===== src/rtl/page_table_walker.sv =====
// ---------------------------------------------------------------------------
// page_table_walker
//   Hardware page-table walker serving TLB misses. A miss request latches its
//   VA, PCID and the root table base, then walks LEVELS levels of 9-bit-indexed
//   tables with one PTE read outstanding at a time. The result (PPN or fault)
//   is offered to the TLB as a refill.
//
//   Optional feature (compile-time macro PTW_SUPERPAGE_EN):
//     defined   : a present PTE with PS=1 above level 0 is a superpage leaf.
//     undefined : a present PTE with PS=1 above level 0 faults.
//
// Ports
//   clk, rst_n           clock, asynchronous active-low reset
//   ptbr                 root table base (page aligned), sampled at accept
//   req_valid/req_ready  miss request handshake; req_va, req_pcid
//   mem_rd_valid/ready   PTE read request; mem_rd_addr = PTE byte address
//   mem_rsp_valid/data   PTE return (single-cycle pulse)
//   fill_valid/ready     refill handshake; fill_vpn, fill_pcid, fill_ppn,
//                        fill_fault
// ---------------------------------------------------------------------------
module page_table_walker #(
  parameter int ADDR   = 64,
  parameter int PAGE   = 12,
  parameter int PCID_B = 12,
  parameter int LEVELS = 4
) (
  input  logic                 clk,
  input  logic                 rst_n,
  input  logic [ADDR-1:0]      ptbr,
  input  logic                 req_valid,
  output logic                 req_ready,
  input  logic [ADDR-1:0]      req_va,
  input  logic [PCID_B-1:0]    req_pcid,
  output logic                 mem_rd_valid,
  input  logic                 mem_rd_ready,
  output logic [ADDR-1:0]      mem_rd_addr,
  input  logic                 mem_rsp_valid,
  input  logic [63:0]          mem_rsp_data,
  output logic                 fill_valid,
  input  logic                 fill_ready,
  output logic [ADDR-PAGE-1:0] fill_vpn,
  output logic [PCID_B-1:0]    fill_pcid,
  output logic [ADDR-PAGE-1:0] fill_ppn,
  output logic                 fill_fault
);

  localparam int VPN_W = ADDR - PAGE;
  localparam int LVL_W = (LEVELS > 1) ? $clog2(LEVELS) : 1;

  localparam logic [1:0] IDLE    = 2'd0;
  localparam logic [1:0] RD_REQ  = 2'd1;
  localparam logic [1:0] RD_WAIT = 2'd2;
  localparam logic [1:0] FILL    = 2'd3;

  logic [1:0]        state_q, state_d;
  logic [LVL_W-1:0]  level_q, level_d;
  logic [VPN_W-1:0]  table_ppn_q, table_ppn_d;
  logic [ADDR-1:0]   va_q, va_d;
  logic [PCID_B-1:0] pcid_q, pcid_d;
  logic [VPN_W-1:0]  ppn_q, ppn_d;
  logic              fault_q, fault_d;

  logic [8:0]        idx;
  logic [ADDR-1:0]   rd_addr;
  logic [VPN_W-1:0]  pte_ppn;
  logic              pte_present;
  logic              pte_ps;
  logic              unused_bits;

`ifdef PTW_SUPERPAGE_EN
  // Upper PPN bits come from the PTE, the low 9*lvl bits pass through from VA.
  function automatic logic [VPN_W-1:0] sp_ppn(input logic [VPN_W-1:0] pte_pn,
                                               input logic [ADDR-1:0]  va,
                                               input logic [LVL_W-1:0] lvl);
    logic [VPN_W-1:0] mask;
    mask = ~({VPN_W{1'b1}} << (9 * int'(lvl)));
    return (pte_pn & ~mask) | (va[ADDR-1:PAGE] & mask);
  endfunction
`endif

  assign pte_ppn     = mem_rsp_data[ADDR-1:PAGE];
  assign pte_present = mem_rsp_data[0];
  assign pte_ps      = mem_rsp_data[7];
  // Only the PPN, present and PS fields of a PTE are consumed.
  assign unused_bits = ^{mem_rsp_data, ptbr[PAGE-1:0]};

  always_comb begin
    idx     = 9'(va_q >> (PAGE + 9 * int'(level_q)));
    rd_addr = {table_ppn_q, {PAGE{1'b0}}} + {{(ADDR-12){1'b0}}, idx, 3'b000};
  end

  always_comb begin
    state_d     = state_q;
    level_d     = level_q;
    table_ppn_d = table_ppn_q;
    va_d        = va_q;
    pcid_d      = pcid_q;
    ppn_d       = ppn_q;
    fault_d     = fault_q;
    case (state_q)
      IDLE: begin
        if (req_valid) begin
          va_d        = req_va;
          pcid_d      = req_pcid;
          table_ppn_d = ptbr[ADDR-1:PAGE];
          level_d     = LVL_W'(LEVELS - 1);
          state_d     = RD_REQ;
        end
      end
      RD_REQ: begin
        if (mem_rd_ready) state_d = RD_WAIT;
      end
      RD_WAIT: begin
        if (mem_rsp_valid) begin
          if (!pte_present) begin
            fault_d = 1'b1;
            ppn_d   = '0;
            state_d = FILL;
          end else if (level_q == '0) begin
            // PS is meaningless at the last level; the PTE is always a leaf.
            fault_d = 1'b0;
            ppn_d   = pte_ppn;
            state_d = FILL;
          end else if (pte_ps) begin
`ifdef PTW_SUPERPAGE_EN
            fault_d = 1'b0;
            ppn_d   = sp_ppn(pte_ppn, va_q, level_q);
`else
            fault_d = 1'b1;
            ppn_d   = '0;
`endif
            state_d = FILL;
          end else begin
            table_ppn_d = pte_ppn;
            level_d     = level_q - 1'b1;
            state_d     = RD_REQ;
          end
        end
      end
      default: begin
        if (fill_ready) state_d = IDLE;
      end
    endcase
  end

  always_ff @(posedge clk or negedge rst_n) begin
    if (!rst_n) begin
      state_q     <= IDLE;
      level_q     <= '0;
      table_ppn_q <= '0;
      va_q        <= '0;
      pcid_q      <= '0;
      ppn_q       <= '0;
      fault_q     <= 1'b0;
    end else begin
      state_q     <= state_d;
      level_q     <= level_d;
      table_ppn_q <= table_ppn_d;
      va_q        <= va_d;
      pcid_q      <= pcid_d;
      ppn_q       <= ppn_d;
      fault_q     <= fault_d;
    end
  end

  // Address depends only on registers that are frozen in RD_REQ, so it is
  // stable across read backpressure.
  assign req_ready    = (state_q == IDLE);
  assign mem_rd_valid = (state_q == RD_REQ);
  assign mem_rd_addr  = mem_rd_valid ? rd_addr : '0;
  assign fill_valid   = (state_q == FILL);
  assign fill_vpn     = va_q[ADDR-1:PAGE];
  assign fill_pcid    = pcid_q;
  assign fill_ppn     = ppn_q;
  assign fill_fault   = fault_q;

endmodule


===== config.mk =====
export PLATFORM = asap7
export DESIGN_NAME = page_table_walker
export DESIGN_NICKNAME = d
export VERILOG_FILES = /design/src/rtl/page_table_walker.sv
export SDC_FILE = /design/constraint.sdc
export NUM_CORES = 1
export LEC_CHECK = 0
export ABC_AREA = 1
export CAP_MARGIN = 25
export CORE_MARGIN = 1
export CORE_UTILIZATION = 55
export CORNER = BC
export DETAILED_ROUTE_END_ITERATION = 16
export DONT_BUFFER_PORTS = 1
export PLACE_DENSITY = 0.73
export SLEW_MARGIN = 20
export SYNTH_ARGS = -nofsm -noshare
export SYNTH_HDL_FRONTEND = slang
export SYNTH_SLANG_ARGS = --single-unit

===== constraint.sdc =====
# times in ps, capacitances in fF
create_clock -name clk -period 450 [get_ports clk]
set_input_delay 45 -clock clk [delete_from_list [all_inputs] [get_ports clk]]
set_output_delay 45 -clock clk [all_outputs]
set_load 2 [all_outputs]

==> impl_metrics.prom, run 1 <==
# TYPE chip_impl_metric gauge
chip_impl_metric{name="worst_slew_pin_slew",unit="ps"} 211
chip_impl_metric{name="finish.net_count",unit=""} 1782
chip_impl_metric{name="power.density",unit="mW/mm²"} 18300
chip_impl_metric{name="ff2ff_path_depth",unit=""} 6
chip_impl_info{name="worst-setup-path-type",value="flip-flop to flip-flop"} 1
chip_impl_metric{name="die_w",unit="µm"} 18.7
chip_impl_metric{name="synth_cell_types",unit=""} 24
chip_impl_metric{name="synth_top_cell_area_share",unit=""} 0.427
chip_impl_info{name="worst_r2r_startpoint",value="level_q[0]$_DFFE_PN0P_"} 1
chip_impl_metric{name="drive_gt1_frac",unit=""} 0.228
chip_impl_metric{name="finalSetupTns",unit="ps"} 0
chip_impl_info{name="yosysMostFrequentCell",value="NAND2x1_ASAP7_75t_R"} 1
chip_impl_metric{name="place.detailed.hpwl",unit="mm"} 2.46
chip_impl_metric{name="detail_route.vias_per_cell",unit=""} 6.93
chip_impl_metric{name="fin_area",unit="µm²"} 187
chip_impl_info{name="cts_tree",value="built"} 1
chip_impl_metric{name="grt_pass1_wl",unit="mm"} 5.78
chip_impl_info{name="worst_setup_path_startpoint",value="level_q[0]$_DFFE_PN0P_"} 1
chip_impl_metric{name="cp_max_fo",unit=""} 33
chip_impl_metric{name="gp_routability_congestion",unit=""} 0.557
chip_impl_info{name="unrepaired_setup_endpoints_after_global_routing",value="false"} 1
chip_impl_metric{name="cts.path.max_buffers",unit=""} 2
chip_impl_metric{name="yosysSeqAreaShare",unit=""} 0.427
chip_impl_metric{name="p_sw",unit="mW"} 1.63
chip_impl_metric{name="seqPwrFrac",unit=""} 0.299
chip_impl_metric{name="cts_setup_buffers",unit=""} 0
chip_impl_metric{name="post_syn_area",unit="µm²"} 154
chip_impl_metric{name="drcViolationCount",unit=""} 0
chip_impl_metric{name="finalWorstPathRequiredPeriod",unit="ps"} 341
chip_impl_metric{name="timing.max_slew.rel_slack",unit=""} 0.339
chip_impl_info{name="ys.flop_type",value="DFFASRHQNx1_ASAP7_75t_R"} 1
chip_impl_metric{name="cp_data_arrival_time",unit="ps"} 390
chip_impl_metric{name="power.ir.vdd_worst",unit="mV"} 10.2
chip_impl_metric{name="internal_power",unit="mW"} 1.80
chip_impl_metric{name="placement.io_buffers",unit=""} 0
chip_impl_metric{name="slew_violations",unit=""} 0
chip_impl_info{name="run_status",value="finished, final reports clean"} 1
chip_impl_info{name="yosys-top-cells-area",value="DFFASRHQNx1_ASAP7_75t_R, NAND2x1_ASAP7_75t_R, OAI21x1_ASAP7_75t_R, AO21x1_ASAP7_75t_R, AND3x1_ASAP7_75t_R"} 1
chip_impl_metric{name="io-pin-count",unit=""} 394
chip_impl_metric{name="htree_levels",unit=""} 4
chip_impl_info{name="worstHoldEndpoint",value="table_ppn_q[46]$_DFFE_PN0P_"} 1
chip_impl_metric{name="hold-worst-slack",unit="ps"} 1.72
chip_impl_metric{name="grt_use_total",unit=""} 0.130
chip_impl_metric{name="place_inst",unit=""} 1389
chip_impl_metric{name="synthesized_area_divided_by_synthesized_cell_count",unit="µm²"} 0.131
chip_impl_metric{name="placement_rows",unit=""} 61
chip_impl_metric{name="finalHoldViolCount",unit=""} 0
chip_impl_info{name="holdCritPathClass",value="input port to flip-flop"} 1
chip_impl_metric{name="synthesis.instances",unit=""} 1173
chip_impl_metric{name="worst_setup_hold_path_clk_slew",unit="ps"} 14
chip_impl_metric{name="antenna_cells_inserted",unit=""} 0
chip_impl_metric{name="power_frac_clock",unit=""} 0.152
chip_impl_metric{name="power.share.switching",unit=""} 0.474
chip_impl_info{name="worstSetupEndpointType",value="flip-flop"} 1
chip_impl_metric{name="power.combinational.fraction",unit=""} 0.549
chip_impl_metric{name="m2_wire_length",unit="mm"} 1.18
chip_impl_info{name="post-synth-top-area-cell",value="DFFASRHQNx1_ASAP7_75t_R"} 1
chip_impl_metric{name="wl_m4",unit="µm"} 574
chip_impl_info{name="post_synth_most_frequent_cells",value="NAND2x1_ASAP7_75t_R, INVx1_ASAP7_75t_R, DFFASRHQNx1_ASAP7_75t_R"} 1
chip_impl_metric{name="synth-warning-count",unit=""} 1
chip_impl_metric{name="worst_skew_pair_latency",unit="ps"} 63
chip_impl_metric{name="min_delay_path_depth",unit=""} 4
chip_impl_metric{name="grt_max_degree",unit=""} 174
chip_impl_info{name="clock_tree.root_cell",value="BUFx4_ASAP7_75t_R"} 1
chip_impl_metric{name="via_count",unit=""} 11800
chip_impl_metric{name="postSynthRegisterBits",unit=""} 173
chip_impl_metric{name="grt.overflow.total",unit=""} 0
chip_impl_info{name="critical_path.reg2reg.endpoint",value="fill_ppn[43]$_DFFE_PN0P_"} 1
chip_impl_metric{name="route.detailed.wl_per_inst",unit="µm"} 2.22
chip_impl_metric{name="min_period_over_period",unit=""} 0.758
chip_impl_metric{name="area_growth_syn_to_layout",unit="%"} 21.8
chip_impl_metric{name="final_setup_fails",unit=""} 0
chip_impl_metric{name="floorplan.initialDensity",unit=""} 0.559
chip_impl_metric{name="number_of_global_route_vias_before_repair",unit=""} 11100
chip_impl_metric{name="worst-r2r-setup-slack",unit="ps"} 109
chip_impl_metric{name="routed_wirelength",unit="mm"} 3.80
chip_impl_metric{name="leakagePower",unit="nW"} 95.8
chip_impl_metric{name="placement.cell_area",unit="µm²"} 159
chip_impl_metric{name="num-fill-cells",unit=""} 1411
chip_impl_metric{name="post_layout_nonfiller_instances",unit=""} 1707
chip_impl_metric{name="number_of_buffers_added_by_the_clock_tree_synthesis_step",unit=""} 17
chip_impl_info{name="top_signal_layer_used",value="M5"} 1
chip_impl_metric{name="die_area",unit="µm²"} 350
chip_impl_metric{name="required",unit="ps"} 499
chip_impl_metric{name="core-area",unit="µm²"} 275
chip_impl_metric{name="max_cap_violations",unit=""} 0
chip_impl_metric{name="clock_sink_count",unit=""} 173
chip_impl_metric{name="design_power_total",unit="mW"} 3.43
chip_impl_metric{name="m3RoutedLength",unit="mm"} 1.78
chip_impl_info{name="hold_start",value="ptbr[58]"} 1
chip_impl_metric{name="die_height",unit="µm"} 18.7
chip_impl_metric{name="synthArstFlopShare",unit=""} 1.00
chip_impl_metric{name="fin_worst_skew",unit="ps"} 3.73
chip_impl_metric{name="drt_iter0_markers",unit=""} 320
chip_impl_info{name="worst_setup_path_start_kind",value="flip-flop"} 1
chip_impl_metric{name="drt_first_pass_iters",unit=""} 4
chip_impl_metric{name="max_freq",unit="MHz"} 2930
chip_impl_metric{name="drtAntennaViolNets",unit=""} 0
## worst max-delay path, cell delays in order, from the launching register on
cell	delay [ps]
DFFASRHQNx1_ASAP7_75t_R	86
NAND2x1_ASAP7_75t_R	52
NAND2x1_ASAP7_75t_R	27
OAI21x1_ASAP7_75t_R	13
OR2x2_ASAP7_75t_R	64
BUFx6f_ASAP7_75t_R	42
OAI21x1_ASAP7_75t_R	13
## sequential cells by signal, indices dropped and copies added (netlist names)
| signal | cells |
|---|---|
| va_q | 52 |
| state_q | 2 |
| level_q | 2 |
| fill_ppn | 52 |
| fill_fault | 1 |
| table_ppn_q | 52 |
| fill_pcid | 12 |
## cells in the final DEF, fill, tap and decap left out, types with 11 or more instances in the layout
| master | n |
|---|---|
| AND3x1_ASAP7_75t_R | 117 |
| AO21x1_ASAP7_75t_R | 119 |
| BUFx10_ASAP7_75t_R | 16 |
| BUFx2_ASAP7_75t_R | 283 |
| BUFx6f_ASAP7_75t_R | 11 |
| DFFASRHQNx1_ASAP7_75t_R | 173 |
| INVx1_ASAP7_75t_R | 178 |
| NAND2x1_ASAP7_75t_R | 271 |
| NAND3x1_ASAP7_75t_R | 54 |
| OAI21x1_ASAP7_75t_R | 117 |
| TIEHIx1_ASAP7_75t_R | 173 |
## power groups by stage
stage                     clock network [mW]  registers (mW)  logic, mW
after floorplan                            0            1.00       1.68
after global placement                     0            1.04       1.74
after detailed placement                   0            1.04       1.76
after CTS                              0.524            1.03       1.87
after global routing                   0.540            1.04       1.97
final                                  0.521            1.03       1.88
## cell families after synthesis
group           share of synthesized area
compound gates                      0.180
simple gates                        0.287
buf+inv                             0.106
other cells                      0.000569
flops                               0.427
## stage by stage
step | worst slack (ps) | util
2_1_floorplan | 259 | -
6_report | 109 | 0.681
3_3_place_gp | 126 | 0.577
4_1_cts | 117 | 0.677
3_5_place_dp | 122 | 0.579
5_1_grt | 88.1 | 0.681
## worst max path at each step
stage	endpoint	slack, ps
5_1_grt	state_q[0]$_DFFE_PN0P_	88
2_1_floorplan	table_ppn_q[39]$_DFFE_PN0P_	259
6_report	fill_ppn[43]$_DFFE_PN0P_	109
4_1_cts	mem_rd_addr[4]	117
3_5_place_dp	fill_ppn[43]$_DFFE_PN0P_	122
3_3_place_gp	fill_ppn[43]$_DFFE_PN0P_	126
## layout make-up
class	count	area [µm²]	share of cell area
multi-input cells	721	71.9	0.384
flip-flops and latches	173	65.6	0.351
repair buffers	302	23.7	0.127
inverters	181	7.98	0.0426
tie cells	176	7.70	0.0411
clock buffers	19	3.83	0.0205
well taps	122	3.56	0.0190
clock inverters	13	2.83	0.0151
## metal layers
| metal | vias to the layer above | global-route usage |
|---|---|---|
| M7 | - | 0 |
| M6 | 0 | 0 |
| M5 | 0 | 0.0437 |
| M4 | 256 | 0.0620 |
| M3 | 1020 | 0.256 |
| M2 | 6229 | 0.281 |
| M1 | 4322 | - |
## what timing repair did
action                                  4_1_cts  5_1_grt
endpoints found under the setup margin        0        0
endpoints found under the hold margin       341       27
hold buffers                                278        6
Power figures use the tool's default switching activity.
==> run 2, diff against run 1 <==
--- a/config.mk
+++ b/config.mk
@@ -12,7 +12,7 @@
 export CORNER = BC
 export DETAILED_ROUTE_END_ITERATION = 16
 export DONT_BUFFER_PORTS = 1
-export PLACE_DENSITY = 0.73
+export PLACE_DENSITY = 0.76
 export SLEW_MARGIN = 20
 export SYNTH_ARGS = -nofsm -noshare
 export SYNTH_HDL_FRONTEND = slang
==> constraint.sdc (replaced) <==
# times in ps, capacitances in fF
create_clock -name clk -period 305 [get_ports clk]
set_input_delay 30.5 -clock clk [delete_from_list [all_inputs] [get_ports clk]]
set_output_delay 30.5 -clock clk [all_outputs]
set_load 2 [all_outputs]
==> impl_metrics.prom, run 2 (synthesized netlist as in run 1, its figures left out) <==
# TYPE chip_impl_metric gauge
chip_impl_metric{name="drt_iter0_markers",unit=""} 349
chip_impl_info{name="critical_path.reg2reg.endpoint",value="va_q[26]$_DFFE_PN0P_"} 1
chip_impl_metric{name="wl_m4",unit="µm"} 615
chip_impl_metric{name="postLayoutSetupSlackWorst",unit="ps"} 23.1
chip_impl_metric{name="core-area",unit="µm²"} 275
chip_impl_metric{name="grt_pass1_wl",unit="mm"} 5.72
chip_impl_metric{name="grt_use_total",unit=""} 0.129
chip_impl_metric{name="finalHoldViolCount",unit=""} 0
chip_impl_info{name="holdCritPathClass",value="input port to flip-flop"} 1
chip_impl_metric{name="die_height",unit="µm"} 18.7
chip_impl_metric{name="number_of_buffers_added_by_the_clock_tree_synthesis_step",unit=""} 17
chip_impl_metric{name="m3RoutedLength",unit="mm"} 2.04
chip_impl_metric{name="die_w",unit="µm"} 18.7
chip_impl_metric{name="routed_wirelength",unit="mm"} 4.10
chip_impl_metric{name="route.detailed.wl_per_inst",unit="µm"} 2.15
chip_impl_metric{name="cp_data_arrival_time",unit="ps"} 251
chip_impl_metric{name="cts_hold_buffers",unit=""} 287
chip_impl_metric{name="grt.overflow.total",unit=""} 0
chip_impl_info{name="worst_r2r_startpoint",value="state_q[0]$_DFFE_PN0P_"} 1
chip_impl_metric{name="cts_setup_buffers",unit=""} 0
chip_impl_info{name="worst_setup_path_start_kind",value="flip-flop"} 1
chip_impl_info{name="worstHoldEndpoint",value="state_q[1]$_DFFE_PN0P_"} 1
chip_impl_metric{name="antenna_cells_inserted",unit=""} 0
chip_impl_info{name="timing.critical_path.cells",value="BUFx3 > INVx1 > NAND2x1 > OA22x2 > AOI21x1"} 1
chip_impl_metric{name="placement_rows",unit=""} 61
chip_impl_metric{name="cts.path.max_buffers",unit=""} 2
chip_impl_metric{name="cp_num_buf_inv",unit=""} 2
chip_impl_info{name="critical-path-top-delay-family",value="buffers and inverters"} 1
chip_impl_metric{name="required",unit="ps"} 275
chip_impl_info{name="worst-setup-path-type",value="flip-flop to primary output"} 1
chip_impl_metric{name="clock_sink_count",unit=""} 173
chip_impl_metric{name="floorplan.initialDensity",unit=""} 0.559
chip_impl_metric{name="worst_setup_hold_path_clk_slew",unit="ps"} 12
chip_impl_metric{name="min_period_over_period",unit=""} 0.924
chip_impl_info{name="most-common-layout-cells",value="BUFx2_ASAP7_75t_R, NAND2x1_ASAP7_75t_R, INVx1_ASAP7_75t_R, DFFASRHQNx1_ASAP7_75t_R, TIEHIx1_ASAP7_75t_R"} 1
chip_impl_metric{name="drcViolationCount",unit=""} 0
chip_impl_metric{name="worst-r2r-setup-slack",unit="ps"} 43
chip_impl_metric{name="leakagePower",unit="nW"} 106
chip_impl_metric{name="ff_latch_area",unit="µm²"} 65.6
chip_impl_metric{name="detail_route.vias_per_cell",unit=""} 6.78
chip_impl_metric{name="placement.io_buffers",unit=""} 0
chip_impl_info{name="worstSetupEndpointType",value="primary output"} 1
chip_impl_metric{name="finish.net_count",unit=""} 1987
chip_impl_info{name="hold_start",value="mem_rd_ready"} 1
chip_impl_metric{name="htree_levels",unit=""} 4
chip_impl_metric{name="power.ir.vdd_worst",unit="mV"} 15.2
chip_impl_metric{name="worst_skew_pair_latency",unit="ps"} 62
chip_impl_metric{name="placement.cell_area",unit="µm²"} 160
chip_impl_metric{name="power.density",unit="mW/mm²"} 27100
chip_impl_metric{name="ff2ff_path_depth",unit=""} 8
chip_impl_metric{name="slew_violations",unit=""} 0
chip_impl_metric{name="timing.max_slew.rel_slack",unit=""} 0.391
chip_impl_metric{name="pre_cts_ws",unit="ps"} 72.0
chip_impl_info{name="most_common_cell_after_layout_fill_and_taps_aside",value="BUFx2_ASAP7_75t_R"} 1
chip_impl_metric{name="max_freq",unit="MHz"} 3550
chip_impl_metric{name="m2_wire_length",unit="mm"} 1.16
chip_impl_metric{name="worst_slew_pin_slew",unit="ps"} 195
chip_impl_metric{name="cp_max_fo",unit=""} 12
chip_impl_info{name="clock_tree.root_cell",value="BUFx4_ASAP7_75t_R"} 1
chip_impl_metric{name="grt_max_degree",unit=""} 174
chip_impl_metric{name="min_delay_path_depth",unit=""} 5
chip_impl_metric{name="fin_worst_skew",unit="ps"} 3.42
chip_impl_metric{name="fin_area",unit="µm²"} 200
chip_impl_metric{name="drtAntennaViolNets",unit=""} 0
chip_impl_info{name="cts_tree",value="built"} 1
chip_impl_metric{name="number_of_global_route_vias_before_repair",unit=""} 11200
chip_impl_metric{name="io-pin-count",unit=""} 394
chip_impl_metric{name="die_area",unit="µm²"} 350
chip_impl_metric{name="area_growth_syn_to_layout",unit="%"} 30.3
chip_impl_metric{name="via_count",unit=""} 13000
chip_impl_metric{name="finish.utilization",unit=""} 0.728
chip_impl_metric{name="critPathMaxStageDelay",unit="ps"} 46
chip_impl_metric{name="place.detailed.hpwl",unit="mm"} 2.49
chip_impl_metric{name="multi_input_area",unit="µm²"} 71.9
chip_impl_metric{name="max_cap_violations",unit=""} 0
chip_impl_metric{name="drt_first_pass_iters",unit=""} 6
chip_impl_info{name="timing.critical_path.slowest_stage_cell",value="DFFASRHQNx1_ASAP7_75t_R"} 1
chip_impl_metric{name="num-fill-cells",unit=""} 1252
chip_impl_metric{name="finalSetupTns",unit="ps"} 0
chip_impl_metric{name="drive_gt1_frac",unit=""} 0.315
chip_impl_metric{name="finalWorstPathRequiredPeriod",unit="ps"} 282
chip_impl_metric{name="final_setup_fails",unit=""} 0
chip_impl_info{name="unrepaired_setup_endpoints_after_global_routing",value="false"} 1
chip_impl_metric{name="gp_routability_congestion",unit=""} 0.562
chip_impl_info{name="run_status",value="finished, final reports clean"} 1
==> run 2: metrics by stage <==
step                instances  hold slack (ps)  power, mW
finish                   1909             1.02       5.43
CTS                      1714            -24.8       5.16
global route             1909            -2.01       5.61
global placement         1398             21.6       4.11
floorplan                1347             13.6       3.96
detailed placement       1398             21.7       4.14
==> run 2: worst register-to-register path, stage by stage (launching register included) <==
cell	delay, ps
DFFASRHQNx1_ASAP7_75t_R	48
BUFx3_ASAP7_75t_R	24
NAND2x1_ASAP7_75t_R	17
INVx1_ASAP7_75t_R	15
BUFx3_ASAP7_75t_R	51
AND3x1_ASAP7_75t_R	57
BUFx2_ASAP7_75t_R	14
AO21x1_ASAP7_75t_R	12
BUFx2_ASAP7_75t_R	14
==> run 2: area by class of cell <==
class	instances	share of cell area
tie cells	176	0.0385
well taps	122	0.0178
clock inverters	9	0.00393
repair buffers	507	0.194
multi-input cells	721	0.359
flip-flops and latches	173	0.328
inverters	181	0.0398
clock buffers	20	0.0187
==> run 2: routing by layer <==
| layer | vias up | global-route usage | share of wire |
|---|---|---|---|
| M1 | 4729 | - | - |
| M2 | 6756 | 0.273 | 0.28 |
| M3 | 1189 | 0.257 | 0.50 |
| M4 | 272 | 0.0549 | 0.15 |
| M5 | 2 | 0.0512 | 0.067 |
| M6 | 2 | 0 | 0 |
| M7 | - | 0 | 0.00049 |
==> run 2: power breakdown <==
group          switching (mW)  leakage, nW  internal [mW]
Sequential              0.169         19.0           1.32
Combinational            1.97         82.7           1.27
Clock                   0.336         4.11          0.358
==> run 2: worst max-delay path by stage <==
stage / slack [ps] / end / depth (start not counted) / startpoint
finish: 23 / mem_rd_addr[8] / 5 / level_q[0]$_DFFE_PN0P_
global placement: 73 / table_ppn_q[34]$_DFFE_PN0P_ / 6 / state_q[1]$_DFFE_PN0P_
global route: 13 / mem_rd_addr[4] / 5 / level_q[0]$_DFFE_PN0P_
CTS: 22 / mem_rd_addr[8] / 5 / level_q[0]$_DFFE_PN0P_
detailed placement: 72 / table_ppn_q[32]$_DFFE_PN0P_ / 6 / state_q[1]$_DFFE_PN0P_
floorplan: 114 / table_ppn_q[39]$_DFFE_PN0P_ / 9 / state_q[0]$_DFFE_PN0P_
